This run uses the IHP SG13G2 PDK with a modified .lib file. The gates' delay, capacitance and power values were changed, so the results differ from those of the original IHP SG13G2. The other PDK files (.lef, .gds, wire RC) are unchanged.

===== config.mk =====
export PLATFORM = ihp-sg13g2
export DESIGN_NAME = vliw_fetch
export DESIGN_NICKNAME = d
export VERILOG_FILES = /design/src/rtl/vliw_fetch.sv
export SDC_FILE = /design/constraint.sdc
export NUM_CORES = 1
export LEC_CHECK = 0
export BUFFER_PORTS_ARGS = -buffer_cell sg13g2_buf_2
export CORE_MARGIN = 25
export CORE_UTILIZATION = 51
export DETAILED_ROUTE_END_ITERATION = 12
export LIB_FILES = /design/modified/sg13g2_stdcell_typ_1p20V_25C.lib
export PLACE_DENSITY = 0.82
export REMOVE_ABC_BUFFERS = 1
export SKIP_LAST_GASP = 1
export SYNTH_ARGS = -nofsm -noshare
export SYNTH_HDL_FRONTEND = slang
export SYNTH_SLANG_ARGS = --single-unit

===== constraint.sdc =====
create_clock -name clk -period 1.59 [get_ports clk]
set_clock_uncertainty 0.15 [all_clocks]
set_input_delay 0.0795 -clock clk [delete_from_list [all_inputs] [get_ports clk]]
set_output_delay 0.0795 -clock clk [all_outputs]
set_load 0.05 [all_outputs]

===== src/rtl/vliw_fetch.sv =====
// vliw_fetch: fetch stage for a 4-slot VLIW core.
// Each cycle it requests one 128-bit bundle at pc. An accepted bundle lands in the
// instruction register (IR) on the next edge. The stage also handles stall, branch
// redirect with a one-cycle squash, and halting on a HALT_INST encoding in slot 0.
module vliw_fetch #(
    parameter logic [31:0] RESET_PC  = 32'h0000_0000,
    parameter logic [31:0] HALT_INST = 32'hFFFF_FFFF
) (
    input  logic         clk,
    input  logic         rst,
    input  logic         stall,
    input  logic         branch_taken,
    input  logic [31:0]  branch_target,
    output logic         imem_req,
    output logic [31:0]  imem_addr,
    input  logic         imem_valid,
    input  logic [127:0] imem_data,
    output logic [31:0]  inst_slot0,
    output logic [31:0]  inst_slot1,
    output logic [31:0]  inst_slot2,
    output logic [31:0]  inst_slot3,
    output logic         bundle_valid,
    output logic         branch_squash,
    output logic [31:0]  pc_out,
    output logic [31:0]  bundle_count,
    output logic [1:0]   dbg_state
);

    // Handshake: imem_req is driven combinationally from the current state and this
    // cycle's stall/branch. A response counts only in a cycle where imem_req and
    // imem_valid are both high. No request is kept pending across cycles: a cycle
    // without acceptance simply re-requests the same address on the next cycle.
    typedef enum logic [1:0] {
        ST_BOOT = 2'd0,
        ST_RUN  = 2'd1,
        ST_HALT = 2'd2
    } state_e;

    // Bundles are 16-byte aligned, so the low nibble of any fetch address is zero.
    localparam logic [31:0] RESET_PC_ALIGNED = {RESET_PC[31:4], 4'b0000};

    state_e        state_q, state_d;
    logic [31:0]   pc_q, pc_d;
    logic [31:0]   pc_out_q, pc_out_d;
    logic [127:0]  ir_q, ir_d;
    logic          bv_q, bv_d;
    logic          squash_q, squash_d;
    logic [31:0]   count_q, count_d;
    logic          accept;
    logic          redirect;

    // A redirect is honoured everywhere except HALT, and it outranks stall and acceptance.
    always_comb begin
        redirect = branch_taken && (state_q != ST_HALT);
        imem_req = 1'b0;
        if (!rst && (state_q == ST_RUN)) begin
            imem_req = !stall && !branch_taken;
        end
        accept = imem_req && imem_valid;
    end

    // Next-state and datapath update: branch, then stall, then acceptance, then idle.
    always_comb begin
        state_d  = state_q;
        pc_d     = pc_q;
        pc_out_d = pc_out_q;
        ir_d     = ir_q;
        bv_d     = bv_q;
        count_d  = count_q;
        squash_d = redirect;

        case (state_q)
            ST_BOOT: begin
                state_d = ST_RUN;
                if (branch_taken) begin
                    pc_d = {branch_target[31:4], 4'b0000};
                    ir_d = '0;
                    bv_d = 1'b0;
                end else if (!stall) begin
                    ir_d = '0;
                    bv_d = 1'b0;
                end
            end
            ST_RUN: begin
                if (branch_taken) begin
                    pc_d = {branch_target[31:4], 4'b0000};
                    ir_d = '0;
                    bv_d = 1'b0;
                end else if (stall) begin
                    // Hold everything; imem_req is low so nothing can be accepted.
                end else if (accept) begin
                    ir_d     = imem_data;
                    bv_d     = 1'b1;
                    pc_out_d = pc_q;
                    pc_d     = pc_q + 32'd16;
                    count_d  = count_q + 32'd1;
                    if (imem_data[31:0] == HALT_INST) begin
                        state_d = ST_HALT;
                    end
                end else begin
                    ir_d = '0;
                    bv_d = 1'b0;
                end
            end
            ST_HALT: begin
                // The halting bundle stays visible until the first non-stall cycle.
                if (!stall) begin
                    ir_d = '0;
                    bv_d = 1'b0;
                end
            end
            default: begin
                state_d = ST_BOOT;
            end
        endcase
    end

    // State registers with synchronous reset; reset overrides stall and branch.
    always_ff @(posedge clk) begin
        if (rst) begin
            state_q  <= ST_BOOT;
            pc_q     <= RESET_PC_ALIGNED;
            pc_out_q <= RESET_PC_ALIGNED;
            ir_q     <= '0;
            bv_q     <= 1'b0;
            squash_q <= 1'b0;
            count_q  <= '0;
        end else begin
            state_q  <= state_d;
            pc_q     <= pc_d;
            pc_out_q <= pc_out_d;
            ir_q     <= ir_d;
            bv_q     <= bv_d;
            squash_q <= squash_d;
            count_q  <= count_d;
        end
    end

    // Output mapping: slot n of the IR is bits [32n+31:32n].
    always_comb begin
        imem_addr     = pc_q;
        inst_slot0    = ir_q[31:0];
        inst_slot1    = ir_q[63:32];
        inst_slot2    = ir_q[95:64];
        inst_slot3    = ir_q[127:96];
        bundle_valid  = bv_q;
        branch_squash = squash_q;
        pc_out        = pc_out_q;
        bundle_count  = count_q;
        dbg_state     = state_q;
    end

endmodule

===== ihp-sg13g2_excerpts/config.mk =====
# Some lines of ihp-sg13g2/config.mk
# The design's config.mk overrides what is set with ?=.
export DONT_USE_CELLS += \
sg13g2_lgcp_1 \
sg13g2_sighold \
sg13g2_slgcp_1 \
sg13g2_dfrbp_2
export CORE_MARGIN ?= 17.5
export PLACE_DENSITY ?= 0.65
export MIN_ROUTING_LAYER    ?= Metal2
export MAX_ROUTING_LAYER    ?= Metal5

===== ihp-sg13g2_excerpts/tech.lef =====
# Some lines of ihp-sg13g2/lef/sg13g2_tech.lef
LAYER Metal1
  TYPE ROUTING ;
  DIRECTION HORIZONTAL ;
  PITCH 0.42 ;
  WIDTH 0.16 ;
END Metal1
LAYER Metal2
  TYPE ROUTING ;
  DIRECTION VERTICAL ;
  PITCH 0.48 ;
  WIDTH 0.20 ;
END Metal2
LAYER Metal3
  TYPE ROUTING ;
  DIRECTION HORIZONTAL ;
  PITCH 0.42 ;
  WIDTH 0.20 ;
END Metal3
LAYER Metal4
  TYPE ROUTING ;
  DIRECTION VERTICAL ;
  PITCH 0.48 ;
  WIDTH 0.20 ;
END Metal4
LAYER Metal5
  TYPE ROUTING ;
  DIRECTION HORIZONTAL ;
  PITCH 0.42 ;
  WIDTH 0.20 ;
END Metal5
# Some lines of ihp-sg13g2/lef/sg13g2_stdcell.lef
SITE CoreSite
  CLASS CORE ;
  SIZE 0.48 BY 3.78 ;
END CoreSite

===== ihp-sg13g2_excerpts/setRC.tcl =====
# Some lines of ihp-sg13g2/setRC.tcl
# Resistance in kohm and capacitance in pF, per um of wire. Final timing uses extracted values instead.
set_layer_rc -layer Metal2 -resistance 2.53519E-03 -capacitance 1.69121E-04
set_layer_rc -layer Metal3 -resistance 1.54329E-03 -capacitance 1.82832E-04
set_layer_rc -layer Metal4 -resistance 6.31424E-04 -capacitance 1.66454E-04
set_layer_rc -layer Metal5 -resistance 6.84051E-04 -capacitance 8.57431E-05
set_wire_rc -signal -resistance 2.07259E-03 -capacitance 1.73072E-04
set_wire_rc -clock -resistance 2.48603E-03 -capacitance 1.44812E-04

===== ihp-sg13g2_excerpts/modified/cells.lib =====
/* Modified .lib (not the original IHP SG13G2 values) */
/* An excerpt, not the whole library; the values are the modified ones that the flow read. It holds,
   for a selection of cell families, the type with the most instances after synthesis of the first
   run. Some cells of the worst setup path after synthesis of the first run are included. Delay
   tables are given for some arcs of that path, cut to the rows and columns near its slews and
   loads. The other tables are samples, cut to their first index points. Everything else is left
   out. */
/* /design/modified/sg13g2_stdcell_typ_1p20V_25C.lib (modified) */
library (sg13g2_stdcell_typ_1p20V_25C) {
  delay_model : table_lookup;
  capacitive_load_unit (1,pf);
  leakage_power_unit : "1pW";
  time_unit : "1ns";
  voltage_unit : "1V";
  nom_voltage : 1.2;
  power_lut_template (POWER_7x7ds1) {
    variable_1 : input_transition_time;
    variable_2 : total_output_net_capacitance;
  }
  lu_table_template (TIMING_DELAY_7x7ds1) {
    variable_1 : input_net_transition;
    variable_2 : total_output_net_capacitance;
  }
  power_lut_template (passive_POWER_7x1ds1) {
    variable_1 : input_transition_time;
  }
  cell (sg13g2_a21oi_1) {
    area : 9.072;
    pin (Y) {
      direction : "output";
      function : "!((A1*A2)+B1)";
      timing () {
        related_pin : "A2";
        timing_sense : negative_unate;
        timing_type : combinational;
        cell_rise (TIMING_DELAY_7x7ds1) {
          index_1 ("0.0186, 0.0966");
          index_2 ("0.001, 0.0234, 0.039");
          values ( \
            "0.0714292, 0.242386, 0.359837", \
            "0.108062, 0.285528, 0.403162" \
          );
        }
      }
    }
    pin (A1) {
      direction : "input";
      capacitance : 0.0036167;
    }
    pin (A2) {
      direction : "input";
      capacitance : 0.00365939;
    }
    pin (B1) {
      direction : "input";
      capacitance : 0.00345395;
    }
  }
  cell (sg13g2_a22oi_1) {
    area : 10.8486;
    cell_leakage_power : 201.354;
    pin (Y) {
      direction : "output";
      function : "!((A1*A2)+(B1*B2))";
      internal_power () {
        related_pin : "B2";
        rise_power (POWER_7x7ds1) {
          index_1 ("0.0186, 0.0966, 0.174");
          index_2 ("0.001, 0.0234, 0.039");
          values ( \
            "0.00411278, 0.00450114, 0.00448239", \
            "0.0036919, 0.00414176, 0.00423778", \
            "0.00377519, 0.00411091, 0.00409734" \
          );
        }
      }
    }
    pin (A1) {
      direction : "input";
      capacitance : 0.00372433;
    }
    pin (A2) {
      direction : "input";
      capacitance : 0.00371483;
    }
    pin (B1) {
      direction : "input";
      capacitance : 0.00364544;
    }
    pin (B2) {
      direction : "input";
      capacitance : 0.00361847;
    }
  }
  cell (sg13g2_and2_1) {
    area : 9.072;
    cell_leakage_power : 195.406;
    pin (X) {
      direction : "output";
      function : "(A*B)";
      timing () {
        related_pin : "A";
        timing_sense : positive_unate;
        timing_type : combinational;
        cell_rise (TIMING_DELAY_7x7ds1) {
          index_1 ("0.0186, 0.0966, 0.174");
          index_2 ("0.001, 0.0234");
          values ( \
            "0.0550269, 0.112118", \
            "0.0817444, 0.139643", \
            "0.0992771, 0.157862" \
          );
        }
      }
    }
    pin (A) {
      direction : "input";
      capacitance : 0.00282224;
    }
    pin (B) {
      direction : "input";
      capacitance : 0.00281509;
    }
  }
  cell (sg13g2_buf_1) {
    area : 7.2576;
    cell_leakage_power : 126.865;
    pin (X) {
      direction : "output";
      function : "A";
    }
    pin (A) {
      direction : "input";
      capacitance : 0.00201442;
    }
  }
  cell (sg13g2_buf_4) {
    area : 14.5152;
    pin (X) {
      direction : "output";
      function : "A";
      timing () {
        related_pin : "A";
        timing_sense : positive_unate;
        timing_type : combinational;
        cell_rise (TIMING_DELAY_7x7ds1) {
          index_1 ("0.174, 0.3294");
          index_2 ("0.001, 0.0936");
          values ( \
            "0.150593, 0.234614", \
            "0.197177, 0.286886" \
          );
        }
      }
    }
    pin (A) {
      direction : "input";
      capacitance : 0.00329491;
    }
  }
  cell (sg13g2_dfrbpq_1) {
    area : 48.9888;
    cell_leakage_power : 796.405;
    pin (Q) {
      direction : "output";
      function : "IQ";
      timing () {
        related_pin : "CLK";
        timing_sense : non_unate;
        timing_type : rising_edge;
        cell_rise (TIMING_DELAY_7x7ds1) {
          index_1 ("0.0186, 0.0966, 0.174");
          index_2 ("0.039, 0.0648, 0.108");
          values ( \
            "0.238385, 0.303068, 0.410656", \
            "0.272821, 0.337181, 0.44484", \
            "0.295804, 0.360155, 0.46778" \
          );
        }
      }
    }
    pin (CLK) {
      direction : "input";
      capacitance : 0.00274198;
      internal_power () {
        rise_power (passive_POWER_7x1ds1) {
          index_1 ("0.0186, 0.0966");
          values ( \
            "0.0144713, 0.0139653" \
          );
        }
      }
    }
    pin (D) {
      direction : "input";
      capacitance : 0.00140542;
    }
    pin (RESET_B) {
      direction : "input";
      capacitance : 0.00503579;
    }
    ff (IQ,IQN) {
      clear : "RESET_B'";
      clocked_on : "CLK";
      next_state : "D";
    }
  }
  cell (sg13g2_inv_1) {
    area : 5.4432;
    cell_leakage_power : 125.376;
    pin (Y) {
      direction : "output";
      function : "!(A)";
      timing () {
        related_pin : "A";
        timing_sense : negative_unate;
        timing_type : combinational;
        cell_rise (TIMING_DELAY_7x7ds1) {
          index_1 ("0.0186, 0.0966, 0.174");
          index_2 ("0.001, 0.0234");
          values ( \
            "0.0248833, 0.102725", \
            "0.0481984, 0.154129", \
            "0.0598458, 0.194846" \
          );
        }
      }
    }
    pin (A) {
      direction : "input";
      capacitance : 0.00301082;
    }
  }
  cell (sg13g2_mux2_1) {
    area : 18.144;
    cell_leakage_power : 293.143;
    pin (X) {
      direction : "output";
      function : "(!S*A0)+(S*A1)";
      timing () {
        related_pin : "A0";
        timing_sense : positive_unate;
        timing_type : combinational;
        cell_rise (TIMING_DELAY_7x7ds1) {
          index_1 ("0.0186, 0.0966");
          index_2 ("0.001, 0.0234, 0.039");
          values ( \
            "0.107312, 0.203237, 0.263532", \
            "0.155551, 0.251927, 0.312353" \
          );
        }
      }
    }
    pin (A0) {
      direction : "input";
      capacitance : 0.00325324;
    }
    pin (A1) {
      direction : "input";
      capacitance : 0.00337499;
    }
    pin (S) {
      direction : "input";
      capacitance : 0.00590886;
    }
  }
  cell (sg13g2_nand2_1) {
    area : 7.2576;
    cell_leakage_power : 135.68;
    pin (Y) {
      direction : "output";
      function : "!(A*B)";
    }
    pin (A) {
      direction : "input";
      capacitance : 0.00288593;
    }
    pin (B) {
      direction : "input";
      capacitance : 0.00297812;
    }
  }
  cell (sg13g2_nand2b_1) {
    area : 9.072;
    pin (Y) {
      direction : "output";
      function : "!(!A_N*B)";
      timing () {
        related_pin : "B";
        timing_sense : negative_unate;
        timing_type : combinational;
        cell_fall (TIMING_DELAY_7x7ds1) {
          index_1 ("0.0186, 0.0966");
          index_2 ("0.001, 0.0234");
          values ( \
            "0.0367197, 0.128531", \
            "0.059334, 0.162927" \
          );
        }
      }
    }
    pin (A_N) {
      direction : "input";
      capacitance : 0.00224218;
    }
    pin (B) {
      direction : "input";
      capacitance : 0.00302537;
    }
  }
  cell (sg13g2_nor2_1) {
    area : 7.2576;
    cell_leakage_power : 87.8989;
    pin (Y) {
      direction : "output";
      function : "!(A+B)";
      internal_power () {
        related_pin : "B";
        rise_power (POWER_7x7ds1) {
          index_1 ("0.0186, 0.0966");
          index_2 ("0.001, 0.0234");
          values ( \
            "0.00234026, 0.00277798", \
            "0.00225287, 0.00251261" \
          );
        }
      }
    }
    pin (A) {
      direction : "input";
      capacitance : 0.00288865;
    }
    pin (B) {
      direction : "input";
      capacitance : 0.00277311;
    }
  }
  cell (sg13g2_nor4_2) {
    area : 21.7728;
    pin (Y) {
      direction : "output";
      function : "!(A+B+C+D)";
      timing () {
        related_pin : "A";
        timing_sense : negative_unate;
        timing_type : combinational;
        cell_rise (TIMING_DELAY_7x7ds1) {
          index_1 ("0.0186, 0.0966");
          index_2 ("0.001, 0.0468");
          values ( \
            "0.0978595, 0.33978", \
            "0.120261, 0.362666" \
          );
        }
      }
    }
    pin (A) {
      direction : "input";
      capacitance : 0.00547094;
    }
    pin (B) {
      direction : "input";
      capacitance : 0.0054313;
    }
    pin (C) {
      direction : "input";
      capacitance : 0.00538846;
    }
    pin (D) {
      direction : "input";
      capacitance : 0.00525727;
    }
  }
  cell (sg13g2_o21ai_1) {
    area : 9.072;
    cell_leakage_power : 134.238;
    pin (Y) {
      direction : "output";
      function : "!((A1+A2)*B1)";
      timing () {
        related_pin : "A1";
        timing_sense : negative_unate;
        timing_type : combinational;
        cell_rise (TIMING_DELAY_7x7ds1) {
          index_1 ("0.0186, 0.0966");
          index_2 ("0.001, 0.0234, 0.039");
          values ( \
            "0.0608258, 0.203501, 0.301195", \
            "0.086767, 0.232989, 0.330942" \
          );
        }
      }
    }
    pin (A1) {
      direction : "input";
      capacitance : 0.00404586;
    }
    pin (A2) {
      direction : "input";
      capacitance : 0.00400872;
    }
    pin (B1) {
      direction : "input";
      capacitance : 0.00385156;
    }
  }
  cell (sg13g2_or3_1) {
    area : 12.7008;
    cell_leakage_power : 113.388;
    pin (X) {
      direction : "output";
      function : "(A+B+C)";
    }
    pin (A) {
      direction : "input";
      capacitance : 0.00316496;
    }
    pin (B) {
      direction : "input";
      capacitance : 0.00308371;
    }
    pin (C) {
      direction : "input";
      capacitance : 0.00293176;
    }
  }
  cell (sg13g2_or4_2) {
    area : 16.3296;
    pin (X) {
      direction : "output";
      function : "(A+B+C+D)";
      timing () {
        related_pin : "D";
        timing_sense : positive_unate;
        timing_type : combinational;
        cell_fall (TIMING_DELAY_7x7ds1) {
          index_1 ("0.0186, 0.0966, 0.174");
          index_2 ("0.001, 0.0468");
          values ( \
            "0.231657, 0.362332", \
            "0.263758, 0.394117", \
            "0.296958, 0.427721" \
          );
        }
      }
    }
    pin (A) {
      direction : "input";
      capacitance : 0.00313286;
    }
    pin (B) {
      direction : "input";
      capacitance : 0.00304406;
    }
    pin (C) {
      direction : "input";
      capacitance : 0.00300547;
    }
    pin (D) {
      direction : "input";
      capacitance : 0.00290123;
    }
  }
  cell (sg13g2_tiehi) {
    area : 7.2576;
    cell_leakage_power : 66.1954;
    pin (L_HI) {
      direction : "output";
      function : "1";
    }
  }
  cell (sg13g2_xor2_1) {
    area : 14.5152;
    cell_leakage_power : 269.833;
    pin (X) {
      direction : "output";
      function : "(A^B)";
      timing () {
        related_pin : "A";
        timing_sense : non_unate;
        timing_type : combinational;
        cell_rise (TIMING_DELAY_7x7ds1) {
          index_1 ("0.0186, 0.0966, 0.174");
          index_2 ("0.001, 0.0234, 0.039");
          values ( \
            "0.0446319, 0.144907, 0.213585", \
            "0.0663781, 0.170063, 0.238965", \
            "0.079686, 0.191239, 0.260717" \
          );
        }
      }
    }
    pin (A) {
      direction : "input";
      capacitance : 0.00689432;
    }
    pin (B) {
      direction : "input";
      capacitance : 0.00616273;
    }
  }
}

(results with the modified .lib)
# The excerpt's cells in the synthesized netlist of the first run
# synth_cell_usage
cell_type	n	area_um2
dfrbpq_1	220	10777.5
nor2_1	165	1197.5
a22oi_1	133	1442.9
nand2_1	85	616.9
a21oi_1	68	616.9
buf_1	66	479.0
o21ai_1	36	326.6
and2_1	17	154.2
xor2_1	15	217.7
inv_1	15	81.6
or3_1	12	152.4
nand2b_1	12	108.9
buf_4	7	101.6
mux2_1	6	108.9
nor4_2	4	87.1
or4_2	2	32.7
tiehi	1	7.3
types not in the excerpt (20)	196	2262.6
total	1060	18772.2

# Slew, load and delay along the worst setup path after synthesis of the first run
# Ideal clock, no wire load.
# synth_launch
path_type	flip-flop to flip-flop
launch_clock_arrival_ns	0.0000
# synth_path_arcs
cell_type	pins	edge_in_out	in_slew_ns	load_pF	arc_delay_ns	out_arrival_ns
dfrbpq_1	CLK->Q	rise->rise	0.0000	0.0534	0.2664	0.2664
buf_4	A->X	rise->rise	0.2011	0.0168	0.1732	0.4396
nand2b_1	B->Y	rise->fall	0.0450	0.0032	0.0536	0.4932
buf_4	A->X	fall->fall	0.0350	0.0247	0.0920	0.5852
nor4_2	A->Y	fall->rise	0.0362	0.0078	0.1386	0.7238
buf_8	A->X	rise->rise	0.1149	0.0271	0.1165	0.8403
nand4_1	C->Y	rise->fall	0.0332	0.0032	0.0981	0.9384
buf_4	A->X	fall->fall	0.0916	0.0158	0.1144	1.0528
or4_2	D->X	fall->fall	0.0313	0.0036	0.2443	1.2971
a21oi_1	A2->Y	fall->rise	0.0662	0.0014	0.0969	1.3940
# synth_path_end
arrival_time_ns	1.3940
required_ns	1.3201
slack_ns	-0.0739

(results with the modified .lib)
==> summary.md, run 1 <==
| Metric | Value |
|---|---|
| WHS | `8.60 ps` |
| Final Setup Violations | `1` |
| Reg-to-reg setup timing slack | `40 ps` |
| ANT cells | `0` |
| Initial antenna violation count | `0` |
| CTS clk-pin slew, worst paths | `30 ps` |
| Post-synthesis sequential area ratio | `57.4%` |
| Final Hold Fails | `0` |
| Vias per inst | `6.18` |
| # Taps | `0` |
| CTS H-tree depth | `2` |
| Yosys Warn Count | `1` |
| TritonCTS clock tree | `done` |
| GRT Residual Overflow | `0` |
| GP Congestion | `0.643` |
| Worst EP arrival | `1630 ps` |
| First-pass detailed-route iteration total | `5` |
| PortBufs | `381` |
| IO Pins | `394` |
| Yosys top cell by area | `dfrbpq_1` |
| CP Launch Point | `imem_valid` |
| Top-area cell type share of the netlist area | `57.4%` |
| RSZ-0062 raised after global routing | `yes` |
| Total CTS buffers | `33` |
| # rows | `50` |
| Top cells by area, synth | `dfrbpq_1 (57%), a22oi_1 (7.7%), nor2_1 (6.4%)` |
| Setup tns final | `-10.5 ps` |
| Max Cap Violations | `0` |
| Clock Latency Late Sink | `320 ps` |
| Period minus WS final | `1600 ps` |
| Post-Layout Cell Count | `1912` |
| Design area | `0.0282 mm^2` |
| GRT Total Usage | `14.2%` |
| Clock root cell | `buf_8` |
| Worst slew margin relative to its limit | `88.4%` |
| Slowest stage delay, CP | `390 ps` |
| Total Wirelength | `65200 um` |
| Die Area | `0.0585 mm^2` |
| Number of global-route vias before repair | `11.6k` |
| Remaining DRCs | `0` |
| Final Core Density | `78.0%` |
| Global-route wire length before repair | `93900 um` |
| Register Area | `0.0108 mm^2` |
| Startpoint class of the critical path | `input pin` |
| Worst Slack Setup Final | `-10.5 ps` |
| Clk buf depth | `3` |
| Starting density of the core | `52.0%` |
| Core Region | `0.0361 mm^2` |
| DRT iter0 DRCs | `1196` |
| Max-fanout violation count | `0` |
| DR WL/cell | `34.1 um` |
| Synth unique cells | `37` |
| DRT antenna net count | `0` |
| RR Startpoint | `imem_addr[19]$_SDFFE_PP0P_` |
| Fin nets | `2078` |
| Failing checks | `setup timing` |
| Syn avg cell area | `17.7 um^2` |
| Reg-to-reg endpoint | `imem_addr[30]$_SDFFE_PP0P_` |
| CTS Sinks | `220` |
| Critical Path Sink | `ir_q[38]$_SDFFE_PP0P_` |
| Leakage power | `0.915 uW` |
| Setup CP Type | `in -> reg` |
| Crit path cell chain | `dlygate4sd3_1 > buf_2 > nand2b_2 > nor4_2 > buf_2 > buf_8 > buf_8 > buf_1 > buf_2 > a22oi_1 > nor2_1` |
| Worst slew pin tran | `292 ps` |
| Placed Area | `0.0240 mm^2` |
| Outcome | `finished, violations left` |
| #FFs+latches synth | `220` |
| Fmax | `0.625 GHz` |
| Cell area power density | `574 mW/mm^2` |
| Layout area overhead | `50.1%` |
| Die width | `242 um` |
| Max Slew Vio Count | `0` |
| Critical Path Most Common Cell | `buf_2` |
| Worst EP required | `1620 ps` |
| Tcrit/Tclk final | `101%` |
| Post-DP HPWL | `43400 um` |
| Reg2reg path depth | `6` |
| VDD IR max | `7.82 mV` |
| Crit Path Max Fanout | `8` |
| Placed cells | `1711` |
| Die height | `242 um` |
| DR vias | `11.8k` |
| Max stage delay cell, worst path | `dlygate4sd3_1` |
| FILL cells | `1336` |
| Cell Area, Synth | `0.0188 mm^2` |
| Layout cell share with drive strength beyond 1 | `25.0%` |
| Multi-input gate area | `0.00674 mm^2` |
| Setup crit end kind | `flip-flop` |
| Largest net degree at the start of global routing | `9` |
| Hold crit path type | `in -> reg` |
| Post-Syn Instances | `1060` |
| Synth Flop Type | `dfrbpq_1` |
-- where the power goes --
part           switching (uW)  internal, uW
logic                     611           580
clock network            1560          3450
registers                51.8          9930
total                    2230         14000
-- Yosys cell counts, types with 12 or more instances --
cell type and number:
a21oi_1 68, a22oi_1 133, and2_1 17, buf_1 66, buf_2 36, buf_8 12
dfrbpq_1 220, inv_1 15, nand2_1 85, nand2b_1 12, nand3_1 30, nand4_1 32
nor2_1 165, nor3_1 14, o21ai_1 36, or3_1 12, xor2_1 15
-- layout make-up --
class | instances | area share [%]
clock buffers | 33 | 4.93
clock inverters | 1 | 0.0386
inverters | 15 | 0.290
multi-input cells | 702 | 23.9
flip-flops and latches | 220 | 38.2
tie cells | 228 | 5.87
repair buffers | 713 | 26.7
-- metrics by stage --
| stage | power [uW] | setup slack, ps |
|---|---|---|
| floorplan | 10500 | -6910 |
| global placement | 10900 | 66.7 |
| detailed placement | 10900 | -22.0 |
| CTS | 16100 | 10.3 |
| global route | 16400 | -31.2 |
| finish | 16200 | -10.5 |
-- logic make-up (layout without fill, tap and decap cells) --
group,count (synthesis),after routing,share of synthesized area [%]
compound gates,254,254,14.0
mux,6,6,0.580
flops,220,220,57.4
buf+inv,136,762,6.78
simple gates,422,422,19.6
other cells,2,228,0.0773
xor+xnor,20,20,1.55
-- flip-flops by register name (all words and copies together), names as in the netlist --
signal,cells
imem_addr,28
bundle_valid,1
pc_out,28
dbg_state,2
branch_squash,1
bundle_count,32
ir_q,128
-- timing repair --
item,in CTS,in global routing
hold endpoints to repair,158,0
gates resized for setup,2,24
setup endpoints to repair,7,151
setup buffers,0,8
hold buffers,159,0
pin swaps,1,6
-- routing by layer --
layer	up-vias	GRT usage (%)	wire (um)
Metal1	5372	-	-
Metal2	5542	36.2	31700
Metal3	873	20.7	27000
Metal4	30	1.86	6370
Metal5	-	0	87
-- worst min path at each step --
stage / start / to / slack, ps / cells after the start
finish: branch_target[19] / imem_addr[19]$_SDFFE_PP0P_ / 9 / 4
global route: branch_target[19] / imem_addr[19]$_SDFFE_PP0P_ / 2 / 4
CTS: branch_target[19] / imem_addr[19]$_SDFFE_PP0P_ / 4 / 4
detailed placement: imem_data[34] / ir_q[34]$_SDFFE_PP0P_ / 130 / 3
global placement: imem_data[40] / ir_q[40]$_SDFFE_PP0P_ / 120 / 3
floorplan: rst / bundle_count[23]$_SDFFE_PP0P_ / -20 / 1
-- placed cells by master (no fill, tap or decap), types with 12 or more instances in the layout --
cell / netlist / layout
buf_2: 36 / 415
dfrbpq_1: 220 / 220
tiehi: 1 / 220
nor2_1: 165 / 164
dlygate4sd3_1: 0 / 159
a22oi_1: 133 / 133
buf_1: 66 / 125
nand2_1: 85 / 85
a21oi_1: 68 / 68
o21ai_1: 36 / 36
nand4_1: 32 / 32
nand3_1: 30 / 30
buf_16: 0 / 28
and2_1: 17 / 17
inv_1: 15 / 15
xor2_1: 15 / 15
nor3_1: 14 / 14
or3_1: 12 / 12
-- critical path, delay by kind of cell --
family / cells / cell delay [ps]
buf+inv: 7 / 1010
simple gates: 3 / 340
compound gates: 1 / 200
Power figures use the tool's default switching activity.
==> run 2: changes to the inputs <==
TNS_END_PERCENT = 20   (was unset)
(results with the modified .lib)
==> run 2 against run 1 <==
  * The flow still finishes with violations (setup timing)
  * Wire length hardly changed
  * Largest cell class unchanged
  * Power barely moved
  * Fmax hardly changed
  * Critical path depth unchanged
  * Utilization down 0.16 points
  * Critical path type unchanged
  * Sequential share of layout area is 0.079 points higher
  * Sequential power about the same
  * Cell count down 0.26%
  * Register-to-register slack worse by 30 ps
  * First-iteration DRC count rose by 5.2%
  * Cell area shrank 0.21%
  * Worst setup slack worse by 1.0 ps
==> summary.md, run 2 (synthesis results as in run 1) <==
| Metric | Value |
|---|---|
| Failing checks | `setup timing` |
| CTS Sinks | `220 (unchanged)` |
| # rows | `50 (unchanged)` |
| Die height | `242 um (unchanged)` |
| Gate power share | `7.4% (about the same)` |
| GRT Metal3 Usage | `20.6% (about the same)` |
| Layout area overhead | `49.8%` |
| Max stage delay cell, worst path | `dlygate4sd3_1` |
| Sw Pwr | `2220 uW (-0.14%)` |
| PortBufs | `381 (unchanged)` |
| Clock root cell | `buf_8` |
| Sw Ratio | `13.7% (-0.016 points)` |
| Layout cell share with drive strength beyond 1 | `24.9% (-0.14 points)` |
| Core Region | `0.0361 mm^2 (unchanged)` |
| Final Hold Fails | `0 (unchanged)` |
| Critical path buffers and inverters | `7 (unchanged)` |
| Tot Pwr | `16200 uW (about the same)` |
| Tcrit/Tclk final | `101% (about the same)` |
| ANT cells | `0 (unchanged)` |
| Total Wirelength | `65100 um (about the same)` |
| DRT antenna net count | `0 (unchanged)` |
| Worst EP arrival | `1630 ps (about the same)` |
| P_int | `14000 uW (about the same)` |
| Most Crowded Layer GR | `Metal2` |
| Cell area power density | `575 mW/mm^2 (+0.18%)` |
| Largest reg by FF count | `ir_q` |
| DR vias | `11.8k (-0.47%)` |
| Fin nets | `2073 (-0.24%)` |
| GRT Residual Overflow | `0 (unchanged)` |
| Worst slew margin relative to its limit | `88.0% (-0.36 points)` |
| Max-fanout violation count | `0 (unchanged)` |
| Die Area | `0.0585 mm^2 (unchanged)` |
| Period minus WS final | `1600 ps (+1.03 ps)` |
| Setup crit end kind | `flip-flop` |
| Most common cell after layout, fill and taps aside | `buf_2` |
| Place WS | `-22.0 ps (unchanged)` |
| Reg-to-reg setup timing slack | `10 ps (-30 ps)` |
| Worst path depth | `11 (unchanged)` |
| CP Launch Point | `imem_valid` |
| Vias per inst | `6.17 (-0.21%)` |
| CTS H-tree depth | `2 (unchanged)` |
| # Taps | `0 (unchanged)` |
| Outcome | `finished, violations left` |
| Final Setup Violations | `1 (unchanged)` |
| Most frequent cells in the layout | `buf_2 (413), dfrbpq_1 (220), tiehi (220), nor2_1 (164), dlygate4sd3_1 (159)` |
| Critical Path Sink | `ir_q[38]$_SDFFE_PP0P_` |
| Crit Path Max Fanout | `8 (unchanged)` |
| Clk buf depth | `3 (unchanged)` |
| Global-route wire length before repair | `93900 um (about the same)` |
| DRT iter0 DRCs | `1258 (+5.2%)` |
| GP Congestion | `0.643 (unchanged)` |
| Max Cap Violations | `0 (unchanged)` |
| Metal2 Track Usage GR | `36.2% (about the same)` |
| TritonCTS clock tree | `done` |
| Die width | `242 um (unchanged)` |
| Critical path's top delay family | `buffers and inverters` |
| RSZ-0062 raised after global routing | `yes` |
| Largest net degree at the start of global routing | `9 (unchanged)` |
| First-pass detailed-route iteration total | `5 (unchanged)` |
| Max Slew Vio Count | `0 (unchanged)` |
| Critical Path Most Common Cell | `buf_2` |
| Post-DP HPWL | `43400 um (unchanged)` |
| Metal3 Wirelength | `27000 um (about the same)` |
| Slowest stage delay, CP | `380 ps (about the same)` |
| IO Pins | `394 (unchanged)` |
| Fmax | `0.624 GHz (about the same)` |
| Worst EP required | `1620 ps (about the same)` |
| Hold crit path type | `in -> reg` |
| Number of global-route vias before repair | `11.6k (unchanged)` |
| GRT Total Usage | `14.2% (unchanged)` |
| VDD IR max | `9.59 mV (+23%)` |
| DR WL/cell | `34.2 um (+0.24%)` |
| Metal2 wire length | `31400 um (-0.93%)` |
| Reg2reg path depth | `5 (-1)` |
| Reg-to-reg endpoint | `imem_addr[22]$_SDFFE_PP0P_` |
| Total CTS buffers | `33 (unchanged)` |
| Starting density of the core | `52.0% (unchanged)` |
| Remaining DRCs | `0 (unchanged)` |
| Largest register FFs | `128 (unchanged)` |
| Worst slew pin tran | `301 ps (+9.09 ps)` |
| Initial antenna violation count | `0 (unchanged)` |
| Metal4 WL | `6600 um (+3.6%)` |
| Metal4 GRT Util | `1.90% (+0.037 points)` |
| Flop pwr share | `61.7% (about the same)` |
| Clock share of power | `30.9% (about the same)` |
| Startpoint class of the critical path | `input pin` |
| CTS clk-pin slew, worst paths | `30 ps (about the same)` |
| RR Startpoint | `imem_addr[19]$_SDFFE_PP0P_` |
| Clock Latency Late Sink | `320 ps (about the same)` |
| Crit path cell chain | `dlygate4sd3_1 > buf_2 > nand2b_2 > nor4_2 > buf_2 > buf_8 > buf_8 > buf_1 > buf_2 > a22oi_1 > nor2_1` |
| Leakage power | `0.918 uW (+0.31%)` |
| Worst Slack Setup Final | `-11.5 ps (-1.03 ps)` |
| Setup CP Type | `in -> reg` |
run 2: layer usage:
layer   vias up  share of wire, %
Metal4       28                10
Metal5        -              0.18
Metal1     5366                 -
Metal3      865                41
Metal2     5502                48
run 2: worst min path at each step:
stage,start,to,cells after the start
6_report,rst,imem_addr[24]$_SDFFE_PP0P_,5
3_3_place_gp,imem_data[40],ir_q[40]$_SDFFE_PP0P_,3
2_1_floorplan,rst,bundle_count[23]$_SDFFE_PP0P_,1
3_5_place_dp,imem_data[34],ir_q[34]$_SDFFE_PP0P_,3
4_1_cts,branch_target[19],imem_addr[19]$_SDFFE_PP0P_,4
5_1_grt,branch_target[19],imem_addr[19]$_SDFFE_PP0P_,4
run 2: per-stage QoR:
step / hold slack, ps / TNS, ps / area (um^2) / util [%] / cells
2_1_floorplan: -23.7 / -1113790 / 19200 / - / 1165
3_3_place_gp: 123 / 0 / 24000 / 66.5 / 1710
3_5_place_dp: 128 / -22.0 / 24000 / 66.5 / 1711
4_1_cts: 4.23 / -21.6 / 28000 / 77.6 / 1904
5_1_grt: 1.93 / -341 / 28100 / 77.9 / 1907
6_report: 7.85 / -11.5 / 28100 / 77.9 / 1907
run 2: area by class of cell:
| cell class | count | area [um^2] |
|---|---|---|
| Clock inverter | 1 | 10.9 |
| Tie cell | 228 | 1650 |
| Inverter | 15 | 81.6 |
| Fill cell | 1338 | 7990 |
| Clock buffer | 33 | 1390 |
| Timing Repair Buffer | 708 | 7470 |
| Multi-Input combinational cell | 702 | 6740 |
| Sequential cell | 220 | 10800 |
run 2: power by group through the flow:
stage / Combinational (uW) / Sequential [uW] / Clock, uW
after floorplan: 264 / 10200 / 0
after global placement: 794 / 10100 / 0
after detailed placement: 809 / 10100 / 0
after CTS: 1110 / 9980 / 4960
after global routing: 1250 / 9990 / 5200
final: 1190 / 9990 / 5010
run 2: repair_timing:
item / CTS / global route
endpoints found under the setup margin: 7 / 153
endpoints found under the hold margin: 158 / 0
hold buffers: 159 / 0
resized for setup: 1 / 23
pin swaps: 1 / 4
setup buffers: 0 / 3
run 2: tightest hold or removal path: stages:
cell	delay [ps]
buf_2	70
nand2b_2	110
nor4_1	40
nand4_1	40
nand3_1	80
==> run 3: changes to the inputs <==
CELL_PAD_IN_SITES_DETAIL_PLACEMENT = 0   (was unset)
CELL_PAD_IN_SITES_GLOBAL_PLACEMENT = 2   (was unset)
CORE_UTILIZATION = 33   (was 51)
PLACE_DENSITY = unset   (was 0.82)
PLACE_DENSITY_LB_ADDON = 0.1   (was unset)
(results with the modified .lib)
==> run 3 against run 2 <==
  * The run now ends clean
  * Non-clock buffer count is 31 higher
  * Clock-buffer cell count did not move
  * Register-to-register slack better by 70 ps
  * Global-route usage shrank 5.6 points
  * Utilization fell by 27 points
  * Worst setup slack improved by 89 ps
  * Cell count is 1.6% higher
  * Largest power group unchanged
  * Wire length fell by 13%
  * Cell area up 1.5%
  * Highest routed layer is now Metal4
==> summary.md, run 3 (synthesis results as in run 1) <==
| Metric | Value |
|---|---|
| Outcome | `finished, final reports clean` |
| Tcrit/Tclk final | `95.1% (-5.6 points)` |
| Fmax | `0.661 GHz (+5.9%)` |
| Number of global-route vias before repair | `10.8k (-6.8%)` |
| Final Setup Violations | `0 (-1)` |
| Placed cells | `1739 (+1.6%)` |
| Crit Path Max Fanout | `8 (unchanged)` |
| IO Pins | `394 (unchanged)` |
| Global-route wire length before repair | `82300 um (-12%)` |
| Layout area overhead | `51.9%` |
| P_int | `14000 uW (+0.12%)` |
| CTS clk-pin slew, worst paths | `30 ps (about the same)` |
| Layout cell share with drive strength beyond 1 | `25.1% (+0.27 points)` |
| Clock root cell | `buf_8` |
| Critical path's top delay family | `buffers and inverters` |
| Max stage delay cell, worst path | `dfrbpq_1` |
| Slowest stage delay, CP | `200 ps (-180 ps)` |
| GP Congestion | `0.583 (-9.3%)` |
| Largest register FFs | `128 (unchanged)` |
| Hold crit path type | `in -> reg` |
| Top Layer Used | `Metal4` |
| Post-Layout Cell Count | `1938 (+1.6%)` |
| ANT cells | `0 (unchanged)` |
| Metal4 WL | `1350 um (-79%)` |
| Metal2 wire length | `28900 um (-8.1%)` |
| Startpoint class of the critical path | `flip-flop` |
| Crit path cell chain | `buf_1 > o21ai_1 > o21ai_1 > buf_8 > buf_4 > buf_1 > a22oi_1 > nor2_1` |
| Reg2reg path depth | `8 (+3)` |
| Vias per inst | `5.24 (-15%)` |
| RSZ-0062 raised after global routing | `yes` |
| Cell area power density | `567 mW/mm^2 (-1.5%)` |
| Most common cell after layout, fill and taps aside | `buf_2` |
| Fin nets | `2104 (+1.5%)` |
| Flop pwr share | `61.7% (about the same)` |
| Place WS | `3.66 ps (+25.7 ps)` |
| Setup tns final | `0 ps (+11.5 ps)` |
| DRT iter0 DRCs | `500 (-60%)` |
| Gate power share | `7.2% (-0.2 points)` |
| Post-DP HPWL | `45700 um (+5.4%)` |
| PortBufs | `381 (unchanged)` |
| Die width | `289 um (+19%)` |
| Total CTS buffers | `33 (unchanged)` |
| Largest net degree at the start of global routing | `9 (unchanged)` |
| DRT antenna net count | `0 (unchanged)` |
| Largest reg by FF count | `ir_q` |
| Max Cap Violations | `0 (unchanged)` |
| Starting density of the core | `33.7% (-18 points)` |
| Clock Latency Late Sink | `320 ps (about the same)` |
| Worst EP required | `1630 ps (about the same)` |
| Max Slew Vio Count | `0 (unchanged)` |
| DR WL/cell | `29.3 um (-14%)` |
| Period minus WS final | `1510 ps (-88.7 ps)` |
| VDD IR max | `13.6 mV (+41%)` |
| Tot Pwr | `16200 uW (about the same)` |
| Worst EP arrival | `1560 ps (-70 ps)` |
| Final Hold Fails | `0 (unchanged)` |
| # Taps | `0 (unchanged)` |
| Hold Path Depth | `6 (+1)` |
| Sw Pwr | `2190 uW (-1.3%)` |
| Total Wirelength | `56800 um (-13%)` |
| Critical path buffers and inverters | `4 (-3)` |
| Core Region | `0.0558 mm^2 (+55%)` |
| Final Core Density | `51.1% (-27 points)` |
| Worst slew pin tran | `268 ps (-32.9 ps)` |
| CTS Sinks | `220 (unchanged)` |
| Setup CP Type | `reg -> reg` |
| Leakage power | `2.20 uW (+140%)` |
| Setup crit end kind | `flip-flop` |
| Sw Ratio | `13.6% (-0.17 points)` |
| Die Area | `0.0833 mm^2 (+42%)` |
| Metal3 Wirelength | `26500 um (-1.7%)` |
| Worst Slack Setup Final | `77.2 ps (+88.7 ps)` |
| Max-fanout violation count | `0 (unchanged)` |
| First-pass detailed-route iteration total | `4 (-1)` |
| GRT Total Usage | `8.59% (-5.6 points)` |
| Initial antenna violation count | `0 (unchanged)` |
| GRT Residual Overflow | `0 (unchanged)` |
| # rows | `62 (+24%)` |
| Clock share of power | `31.1% (+0.2 points)` |
| Die height | `289 um (+19%)` |
| Clk buf depth | `3 (unchanged)` |
| Remaining DRCs | `0 (unchanged)` |
| DR vias | `10.2k (-14%)` |
| TritonCTS clock tree | `done` |
| Worst slew margin relative to its limit | `89.3% (+1.3 points)` |
| Most frequent cells in the layout | `buf_2 (414), dfrbpq_1 (220), tiehi (220), nor2_1 (163), dlygate4sd3_1 (158)` |
| CTS H-tree depth | `2 (unchanged)` |
| Worst path depth | `8 (-3)` |
==> run 3: layer usage <==
metal   global-route usage (%)  up-vias
Metal4                   0.278        0
Metal3                    14.5      110
Metal5                       0        -
Metal1                       -     5438
Metal2                    20.2     4615
==> run 3: timing repair <==
| item | 4_1_cts | 5_1_grt |
|---|---|---|
| setup buffers | 0 | 7 |
| hold endpoints to repair | 159 | 0 |
| resized for setup | 6 | 6 |
| pin swaps | 0 | 6 |
| hold buffers | 158 | 0 |
| setup endpoints to repair | 1 | 72 |
==> run 3: worst paths after layout <==
kind                        startpoint                    endpoint  slack [ps]
min                         imem_valid  imem_addr[24]$_SDFFE_PP0P_          70
min reg2reg     pc_out[5]$_SDFFE_PP0P_      pc_out[5]$_SDFFE_PP0P_         140
max          dbg_state[0]$_SDFFE_PP0P_       ir_q[32]$_SDFFE_PP0P_          80
max reg2reg  dbg_state[0]$_SDFFE_PP0P_       ir_q[32]$_SDFFE_PP0P_          80
==> run 3: final cells by class <==
class	instances	area, um^2
Inverter	15	81.6
Clock buffer	33	1390
Fill cell	3278	27300
Clock inverter	1	10.9
Timing Repair Buffer	739	7890
Sequential cell	220	10800
Tie cell	228	1650
Multi-Input combinational cell	702	6730
==> run 3: tightest hold or removal path, delay by kind of cell <==
kind          cells  cell delay, ps
simple gates      4             250
buf+inv           2             180
==> run 3: metrics by stage <==
step / hold slack, ps / cell area, um^2
after global routing: 45.3 / 28500
after floorplan: -23.7 / 19200
after CTS: 31.1 / 28400
after detailed placement: 128 / 24400
final: 67.2 / 28500
after global placement: 125 / 24400
==> run 3: power groups by stage <==
stage / registers, uW / logic (uW) / clock network [uW]
after floorplan: 10200 / 264 / 0
after global placement: 10100 / 859 / 0
after detailed placement: 10100 / 860 / 0
after CTS: 9970 / 1160 / 5130
after global routing: 9970 / 1250 / 5330
final: 9970 / 1170 / 5030
